`config.mk`:
```
export PLATFORM = ihp-sg13g2
export DESIGN_NAME = l2_output_encoder
export DESIGN_NICKNAME = d
export VERILOG_FILES = /design/src/rtl/l2_output_encoder.sv
export SDC_FILE = /design/constraint.sdc
export NUM_CORES = 1
export LEC_CHECK = 0
export ABC_CLOCK_PERIOD_IN_PS = 1600
export BUFFER_PORTS_ARGS = -buffer_cell sg13g2_buf_1
export CAP_MARGIN = 20
export CORE_MARGIN = 24
export CORE_UTILIZATION = 24
export CTS_CLUSTER_DIAMETER = 200
export DETAILED_ROUTE_END_ITERATION = 16
export PLACE_DENSITY = 0.52
export SLEW_MARGIN = 5
export SYNTH_ARGS = -nofsm -noshare
export SYNTH_HDL_FRONTEND = slang
export SYNTH_SLANG_ARGS = --single-unit
```
`constraint.sdc`:
```
create_clock -name clk -period 1.6 [get_ports clk]
set_input_delay 0.08 -clock clk [delete_from_list [all_inputs] [get_ports clk]]
set_output_delay 0.08 -clock clk [all_outputs]
set_load 0.01 [all_outputs]
```
`src/rtl/l2_output_encoder.sv`:
```
// ---------------------------------------------------------------------------
// l2_output_encoder
//
// Buffers single-cycle send pulses from the L2 controller datapath into three
// independent per-channel FIFOs and presents them on the outgoing valid/ready
// interfaces:
//   request-out  -> NoC   (l2_req_out_*_int)
//   response-out -> NoC   (l2_rsp_out_*_int)
//   read-response -> CPU  (l2_rd_rsp_*_int)
// Also produces a registered stall for decode_en gating, a drain indication
// for fence/drain handling, and a sticky overflow error.
//
// Optional feature macro: L2_OUT_BYPASS_EN
//   defined   : an empty channel forwards a send pulse combinationally to its
//               valid/data outputs in the same cycle; if the consumer is
//               ready the FIFO is not written.
//   undefined : fully registered outputs, one cycle push-to-valid latency.
//
// Parameters:
//   DEPTH  entries per channel FIFO (power of two, >= 2)
//   REQ_W  request-out payload width
//   RSP_W  response-out payload width
//   RD_W   read-response payload width
//
// Ports:
//   clk, rst                         clock (rising edge), async active-low reset
//   send_req_out / req_out_payload   push pulse + payload, request-out
//   send_rsp_out / rsp_out_payload   push pulse + payload, response-out
//   send_rd_rsp  / rd_rsp_payload    push pulse + payload, read-response
//   l2_req_out_{valid,ready,data}_int  request-out handshake
//   l2_rsp_out_{valid,ready,data}_int  response-out handshake
//   l2_rd_rsp_{valid,ready,data}_int   read-response handshake
//   out_stall     registered; high when any channel is at or near full
//   drain_req     level; fence/drain wants output quiescence
//   out_drained   drain_req with all channels empty and nothing arriving
//   overflow_err  sticky; a push was dropped on a full FIFO
// ---------------------------------------------------------------------------

// One output channel: circular FIFO with optional empty-bypass.
module l2_out_chan #(
    parameter int DEPTH = 2,
    parameter int W     = 64
) (
    input  logic                     clk,
    input  logic                     rst,
    input  logic                     push,
    input  logic [W-1:0]             din,
    input  logic                     ready,
    output logic                     valid,
    output logic [W-1:0]             data,
    output logic [$clog2(DEPTH):0]   count,
    output logic [$clog2(DEPTH):0]   count_nxt,
    output logic                     ovf_hit,
    output logic                     bypass_xfer
);
    localparam int AW = $clog2(DEPTH);
    localparam int CW = AW + 1;

    logic [W-1:0]  mem [DEPTH];
    logic [AW-1:0] wr_ptr;
    logic [AW-1:0] rd_ptr;
    logic          fifo_valid;
    logic          full;
    logic          pop;
    logic          wr_en;
    logic          bypass_sel;

    assign fifo_valid = (count != '0);
    assign full       = (count == CW'(DEPTH));
    assign pop        = fifo_valid & ready;

`ifdef L2_OUT_BYPASS_EN
    assign bypass_sel = push & ~fifo_valid;
`else
    assign bypass_sel = 1'b0;
`endif

    assign bypass_xfer = bypass_sel & ready;

    // A full FIFO still accepts a push when the head leaves in the same cycle.
    assign wr_en   = push & ~bypass_xfer & (~full | pop);
    assign ovf_hit = push & full & ~pop;

    assign valid = fifo_valid | bypass_sel;
    assign data  = bypass_sel ? din : mem[rd_ptr];

    always_comb begin
        count_nxt = count;
        case ({wr_en, pop})
            2'b10:   count_nxt = count + CW'(1);
            2'b01:   count_nxt = count - CW'(1);
            default: count_nxt = count;
        endcase
    end

    // Pointers wrap naturally because DEPTH is a power of two.
    always_ff @(posedge clk or negedge rst) begin
        if (!rst) begin
            wr_ptr <= '0;
            rd_ptr <= '0;
            count  <= '0;
        end else begin
            count <= count_nxt;
            if (wr_en) wr_ptr <= wr_ptr + AW'(1);
            if (pop)   rd_ptr <= rd_ptr + AW'(1);
        end
    end

    // Storage is cleared on reset so data outputs read zero out of reset.
    always_ff @(posedge clk or negedge rst) begin
        if (!rst) begin
            for (int i = 0; i < DEPTH; i++) mem[i] <= '0;
        end else if (wr_en) begin
            mem[wr_ptr] <= din;
        end
    end
endmodule

module l2_output_encoder #(
    parameter int DEPTH = 2,
    parameter int REQ_W = 64,
    parameter int RSP_W = 64,
    parameter int RD_W  = 32
) (
    input  logic             clk,
    input  logic             rst,
    input  logic             send_req_out,
    input  logic [REQ_W-1:0] req_out_payload,
    input  logic             send_rsp_out,
    input  logic [RSP_W-1:0] rsp_out_payload,
    input  logic             send_rd_rsp,
    input  logic [RD_W-1:0]  rd_rsp_payload,
    output logic             l2_req_out_valid_int,
    input  logic             l2_req_out_ready_int,
    output logic [REQ_W-1:0] l2_req_out_data_int,
    output logic             l2_rsp_out_valid_int,
    input  logic             l2_rsp_out_ready_int,
    output logic [RSP_W-1:0] l2_rsp_out_data_int,
    output logic             l2_rd_rsp_valid_int,
    input  logic             l2_rd_rsp_ready_int,
    output logic [RD_W-1:0]  l2_rd_rsp_data_int,
    output logic             out_stall,
    input  logic             drain_req,
    output logic             out_drained,
    output logic             overflow_err
);
    localparam int CW = $clog2(DEPTH) + 1;

    logic [CW-1:0] req_cnt, req_cnt_nxt;
    logic [CW-1:0] rsp_cnt, rsp_cnt_nxt;
    logic [CW-1:0] rd_cnt,  rd_cnt_nxt;
    logic          req_ovf, rsp_ovf, rd_ovf;
    logic          req_byp, rsp_byp, rd_byp;
    logic          stall_nxt;

    l2_out_chan #(.DEPTH(DEPTH), .W(REQ_W)) u_req_chan (
        .clk         (clk),
        .rst         (rst),
        .push        (send_req_out),
        .din         (req_out_payload),
        .ready       (l2_req_out_ready_int),
        .valid       (l2_req_out_valid_int),
        .data        (l2_req_out_data_int),
        .count       (req_cnt),
        .count_nxt   (req_cnt_nxt),
        .ovf_hit     (req_ovf),
        .bypass_xfer (req_byp)
    );

    l2_out_chan #(.DEPTH(DEPTH), .W(RSP_W)) u_rsp_chan (
        .clk         (clk),
        .rst         (rst),
        .push        (send_rsp_out),
        .din         (rsp_out_payload),
        .ready       (l2_rsp_out_ready_int),
        .valid       (l2_rsp_out_valid_int),
        .data        (l2_rsp_out_data_int),
        .count       (rsp_cnt),
        .count_nxt   (rsp_cnt_nxt),
        .ovf_hit     (rsp_ovf),
        .bypass_xfer (rsp_byp)
    );

    l2_out_chan #(.DEPTH(DEPTH), .W(RD_W)) u_rd_chan (
        .clk         (clk),
        .rst         (rst),
        .push        (send_rd_rsp),
        .din         (rd_rsp_payload),
        .ready       (l2_rd_rsp_ready_int),
        .valid       (l2_rd_rsp_valid_int),
        .data        (l2_rd_rsp_data_int),
        .count       (rd_cnt),
        .count_nxt   (rd_cnt_nxt),
        .ovf_hit     (rd_ovf),
        .bypass_xfer (rd_byp)
    );

    // Stall one entry early: the decoder has one push already in flight
    // behind its registered stage when it sees out_stall.
    assign stall_nxt = (req_cnt_nxt >= CW'(DEPTH - 1)) |
                       (rsp_cnt_nxt >= CW'(DEPTH - 1)) |
                       (rd_cnt_nxt  >= CW'(DEPTH - 1));

    always_ff @(posedge clk or negedge rst) begin
        if (!rst) begin
            out_stall    <= 1'b0;
            overflow_err <= 1'b0;
        end else begin
            out_stall <= stall_nxt;
            if (req_ovf | rsp_ovf | rd_ovf) overflow_err <= 1'b1;
        end
    end

    assign out_drained = drain_req &
                         (req_cnt == '0) & (rsp_cnt == '0) & (rd_cnt == '0) &
                         ~(send_req_out | send_rsp_out | send_rd_rsp) &
                         ~(req_byp | rsp_byp | rd_byp);
endmodule
```
==> impl_metrics.yaml, run 1 <==
status:
  status: "completed"
clocking:
  cts_root_buf: "buf_16"
  clock_sinks: 334
  numCtsBuffers: 51
  cts_tree: "done"
  clock_latency_ps: 280
  postCtsSetupRepairBufs: 0
  htreeDepth: 3
  cts.clk_slew.worst_paths_ps: 20
  cts_buffer_depth: 3
synthesis:
  ys.flop_type: "dfrbpq_1"
  synth-compound-area-share_pct: 0.475
  synthTopCellsByArea: "dfrbpq_1 (61%), mux2_1 (32%), buf_8 (2.4%), buf_1 (0.43%), buf_4 (0.43%)"
  synth_cells: 947
  synth_top_area_share_pct: 61.2
  yosysUniqueCellTypes: 26
  yosysSeqAreaShare_pct: 61.2
  synth_top_area_cell: "dfrbpq_1"
  ys_ff_latch: 334
  synth_comb_area_leader: "multiplexers"
  yosysMostFrequentCell: "mux2_1"
  synthTopCellsByCount: "mux2_1 (478), dfrbpq_1 (334), buf_8 (27)"
  synth_mux_area_share_pct: 32.8
  synth_xor_area_share_pct: 0.326
  synth.avg_cell_area_sq_um: 28.2
  yosys.area_share.simple_pct: 1.50
  synth_nets: 1116
  yosys_warnings: 1
  synth_area_sq_mm: 0.0267
timing:
  drv_fanout: 0
  worst_pin_slew_ps: 349
  setup_viol: 0
  fmax_mhz: 713
  slew_viol_final: 0
  hold_violations: 0
  finalClockSkew_ps: 6.59
  final_period_minus_worst_setup_slack_ps: 1400
  rsz0062_at_grt: "false"
  maxSlewHeadroom_pct: 86.1
  fin_crit_sh_pct: 87.6
  setup_tns_ps: 0
routing:
  dr_wl_metal4_microns: 365
  drtIter0Drc: 328
  dr.pass1.iters: 4
  wire_per_inst_microns: 38.0
  drc: 0
  wl_metal3_mm: 28.4
  totalWireLength_mm: 60.5
  vias_per_cell: 5.90
  vias: 9403
  wirelength_metal2_mm: 31.7
  ant_nets: 0
worst_setup_path:
  startpoint_type: "register"
  critPathTopFamily: "buffers and inverters"
  end_kind: "primary output"
  crit_buf_inv: 4
  critPathRequiredTime_ps: 1520
  cp.arrival_ps: 1320
  crit_fanout: 8
  worstSetupPathType: "register to primary output"
  crit_path_cell_trace: "buf_8 -> buf_1 -> buf_2 -> mux2_1 -> buf_1"
  startpoint: "u_req_chan.rd_ptr"
  crit_top_cell: "buf_1"
  reg2reg_from: "u_rsp_chan.count[0]"
  slowest_delay_ps: 280
  crit_slowest_cell: "dfrbpq_2"
layout:
  drive_above_1_share_pct: 8.03
  layoutNonFillerInstCount: 1594
  fillers: 6802
  area_growth_pct: 31.0
  diodes: 0
  fin_nets: 1758
placement:
  placed_cells: 1374
  place_hpwl_mm: 47.2
  port_buffers: 334
  gp_congestion: 0.568
floorplan:
  boundaryPins: 335
  dieArea_sq_mm: 0.146
  start_util_pct: 24.4
  die_w_microns: 382
  rows: 87
  nWellTaps: 0
  dieHeight_microns: 382
  fp.coreArea_sq_mm: 0.110
grt:
  grt_overflow_total: 0
  grt_max_degree: 9
  first_global_vias: 11179
  grt_pass1_wl_mm: 88.9
  grtUsageTotal_pct: 5.34
  antenna_found_initial: 2
min_path:
  hold_start: "req_out_payload[24]"
  hp-class: "input pin to register"
power_and_ir_drop:
  p_leak_nw: 4980
  power_density_mw_per_mm2: 1070
  peakVddDrop_mv: 11.6
run:
  maxCapViolCount: 0
==> registers in the layout (all words and copies together), names as in the netlist <==
name	flops
u_rsp_chan.rd_ptr	1
u_rd_chan.mem	64
u_rd_chan.rd_ptr	1
u_rd_chan.count	2
overflow_err	1
out_stall	1
u_req_chan.rd_ptr	1
u_rsp_chan.count	2
u_rd_chan.wr_ptr	1
u_req_chan.mem	128
u_req_chan.count	2
u_rsp_chan.mem	128
u_rsp_chan.wr_ptr	1
u_req_chan.wr_ptr	1
==> what timing repair did <==
action,CTS,global route
hold buffers,162,0
resized for setup,1,0
endpoints found under the hold margin,319,0
endpoints found under the setup margin,1,0
==> worst reg2reg max path, delay by kind of cell (launching register included) <==
| family | cells | stage delay (ps) |
|---|---|---|
| AO/OA/AOI/OAI | 1 | 160 |
| flip-flops | 1 | 200 |
| buffers and inverters | 2 | 330 |
| multiplexers | 1 | 160 |
| AND/OR/NAND/NOR | 2 | 400 |
==> logic make-up after synthesis <==
logic type             Yosys count
XOR/XNOR                         6
AO/OA/AOI/OAI                   13
multiplexers                   483
buffers and inverters           67
AND/OR/NAND/NOR                 44
flip-flops                     334
==> power breakdown <==
part | total [mW] | switching, mW | internal (mW)
sequential | 18.4 | 1.44 | 17.0
clock | 7.77 | 2.59 | 5.18
combinational | 11.1 | 4.65 | 6.47
total | 37.3 | 8.68 | 28.7
==> metal layers <==
metal	up-vias	part of all wire, %	track usage (%)
Metal2	4408	52	12.4
Metal3	34	47	9.22
Metal1	4957	-	-
Metal5	-	0.046	0
Metal4	4	0.60	0
==> area by class of cell <==
class                      instances  area [sq um]  share of cell area [%]
inverter                          11          59.9                   0.171
multi-input combinational        546          9390                    26.8
clock buffer                      57          2590                    7.39
timing repair buffer             645          6600                    18.9
sequential                       334         16400                    46.8
clock inverter                     1          7.26                  0.0207
==> stage by stage <==
step           power (mW)  utilization [%]  setup slack (ps)  instance area [sq um]  hold slack, ps
2_1_floorplan        25.5                -               621                  26700             177
3_3_place_gp         29.6             27.1               150                  29800             281
3_5_place_dp         29.7             27.1               130                  29800             285
4_1_cts              37.8             31.9               104                  35000            3.51
5_1_grt              39.1             31.9              5.85                  35000            3.69
6_report             37.3             31.9               198                  35000            55.2
==> placed cells by master, fill, tap and decap left out, types with 2 or more instances in the layout <==
cell             n
nand3b_1         2
xnor2_1          5
buf_16          57
inv_1           11
mux2_1         478
buf_4           15
nor2b_1          7
mux2_2           5
buf_8           18
a22oi_1          2
nand2b_2         2
buf_1          425
nor2_1           5
dlygate4sd3_1  162
buf_2           25
nand2_1          9
o21ai_1          9
nand2b_1         2
nand3_1          8
nor2_2           2
and2_1           4
dfrbpq_1       333
==> worst paths after layout <==
check / cells past startpoint / endpoint / slack [ps]
max in group asynchronous: 4 / u_rsp_chan.mem[94] / 870
worst min register to register: 1 / u_req_chan.wr_ptr / 290
min in group asynchronous: 2 / u_rsp_chan.mem[36] / 210
worst max register to register: 6 / u_rsp_chan.mem[48] / 230
worst min-delay path: 2 / u_req_chan.mem[24] / 60
worst max-delay path: 5 / l2_req_out_data_int[44] / 200
Note: power is estimated with default switching activity, not from simulation.
==> run 2: changes to the inputs <==
Settings changed: CORE_MARGIN 24 to 25, TNS_END_PERCENT set to 100.
==> run 2 against run 1 <==
Worst hold slack improved by 9.9 ps. Register-to-register slack about the same. Clock-buffer cell count stayed put. Maximum frequency fell by 1.6%. Final cell count up 0.82%. Critical endpoint is now u_req_chan.mem[72].
==> impl_metrics.yaml, run 2 (synthesized netlist as in run 1, its figures left out) <==
status:
  status: "completed"
clocking:
  cts.clk_slew.worst_paths_ps: 30
  cts_root_buf: "buf_16"
  cts_tree: "done"
  post_cts_resize_count: 0
  htreeDepth: 3
  postCtsSetupRepairBufs: 0
  clock_latency_ps: 280
  clock_sinks: 334
  cts_buffer_depth: 3
  ctsHoldBuffers: 160
  numCtsBuffers: 51
timing:
  drv_fanout: 0
  final_period_minus_worst_setup_slack_ps: 1420
  finalClockSkew_ps: 6.92
  setup_viol: 0
  rsz0062_at_grt: "false"
  fin_crit_sh_pct: 89.0
  hold_violations: 0
  setup_tns_ps: 0
  slew_viol_final: 0
  maxSlewHeadroom_pct: 84.4
  fmax_mhz: 702
  worst_pin_slew_ps: 391
routing:
  dr.pass1.iters: 4
  vias_per_cell: 5.86
  totalWireLength_mm: 61.0
  dr_wl_metal4_microns: 230
  drtIter0Drc: 311
  wl_metal3_mm: 28.9
  wirelength_metal2_mm: 31.9
  vias: 9424
  ant_nets: 0
  wire_per_inst_microns: 38.0
  drc: 0
min_path:
  holdPathStages: 2
  hold_start: "rsp_out_payload[58]"
  hp-class: "input pin to register"
floorplan:
  dieHeight_microns: 384
  rows: 87
  die_w_microns: 384
  dieArea_sq_mm: 0.147
  start_util_pct: 24.4
  fp.coreArea_sq_mm: 0.110
  nWellTaps: 0
  boundaryPins: 335
power_and_ir_drop:
  peakVddDrop_mv: 9.10
  p_leak_nw: 4960
  total_power_mw: 37.2
  power_density_mw_per_mm2: 1060
run:
  maxCapViolCount: 0
worst_setup_path:
  end_kind: "register"
  startpoint: "l2_req_out_ready_int"
  crit_fanout: 8
  critPathRequiredTime_ps: 1760
  reg2reg_from: "u_req_chan.count[0]"
  r2r_cells: 7
  startpoint_type: "input pin"
  cp.arrival_ps: 1590
  worstSetupPathType: "input pin to register"
layout:
  area_growth_pct: 31.3
  fin_nets: 1771
  final_cell_mix: "mux2_1 (478), buf_1 (435), dfrbpq_1 (334)"
  diodes: 0
  utilization_pct: 32.0
  drive_above_1_share_pct: 8.21
  top_regs: "u_req_chan.mem x128, u_rsp_chan.mem x128, u_rd_chan.mem x64"
  fillers: 6851
  layoutNonFillerInstCount: 1607
  layout_commonest_cell: "mux2_1"
grt:
  antenna_found_initial: 2
  grt_max_degree: 9
  grtUsageTotal_pct: 5.33
  grt_pass1_wl_mm: 88.5
  grt_overflow_total: 0
  first_global_vias: 11147
placement:
  placed_cells: 1389
  gp_congestion: 0.576
  port_buffers: 334
  place_hpwl_mm: 47.4
## run 2: path summary, 6_finish.rpt
kind,end,slack [ps]
max,u_req_chan.mem[72],180
min reg2reg,u_req_chan.wr_ptr,290
min in group asynchronous,u_rsp_chan.mem[53],400
min,u_rsp_chan.mem[122],70
max in group asynchronous,u_req_chan.mem[109],670
max reg2reg,u_req_chan.mem[72],240
## run 2: critical path, cell delays in order
cell and delay, ps:
dlygate4sd3_1 360, buf_1 120, nor2_1 70, a21oi_2 110, nor2b_1 200, buf_8 140, buf_1 130, buf_2 180
mux2_1 190
## run 2: cell type report
type,instances,area [sq um],share of cell area (%)
clock inverters,1,7.26,0.0207
repair buffers,658,6670,19.0
flip-flops and latches,334,16400,46.6
inverters,11,59.9,0.171
multi-input cells,546,9390,26.8
clock buffers,57,2590,7.37
## run 2: power by group
group / internal (mW) / switching [mW] / total (mW)
Clock: 5.18 / 2.58 / 7.77
Sequential: 17.0 / 1.41 / 18.4
Combinational: 6.40 / 4.65 / 11.1
Total: 28.6 / 8.65 / 37.2
## run 2: per-layer routing
metal   global-route usage [%]  up-vias  part of all wire (%)
Metal5                       0        -                 0.070
Metal3                    9.23       34                    47
Metal1                       -     4977                     -
Metal2                    12.3     4409                    52
Metal4                  0.0113        4                  0.38
## run 2: per-stage QoR
step                      setup slack, ps  cell area [sq um]  hold WS, ps
after CTS                             115              35100         5.15
after global placement                190              29900          281
after global routing                 42.1              35100         8.18
final                                 175              35100         65.2
after floorplan                       621              26700          177
after detailed placement              189              29900          285
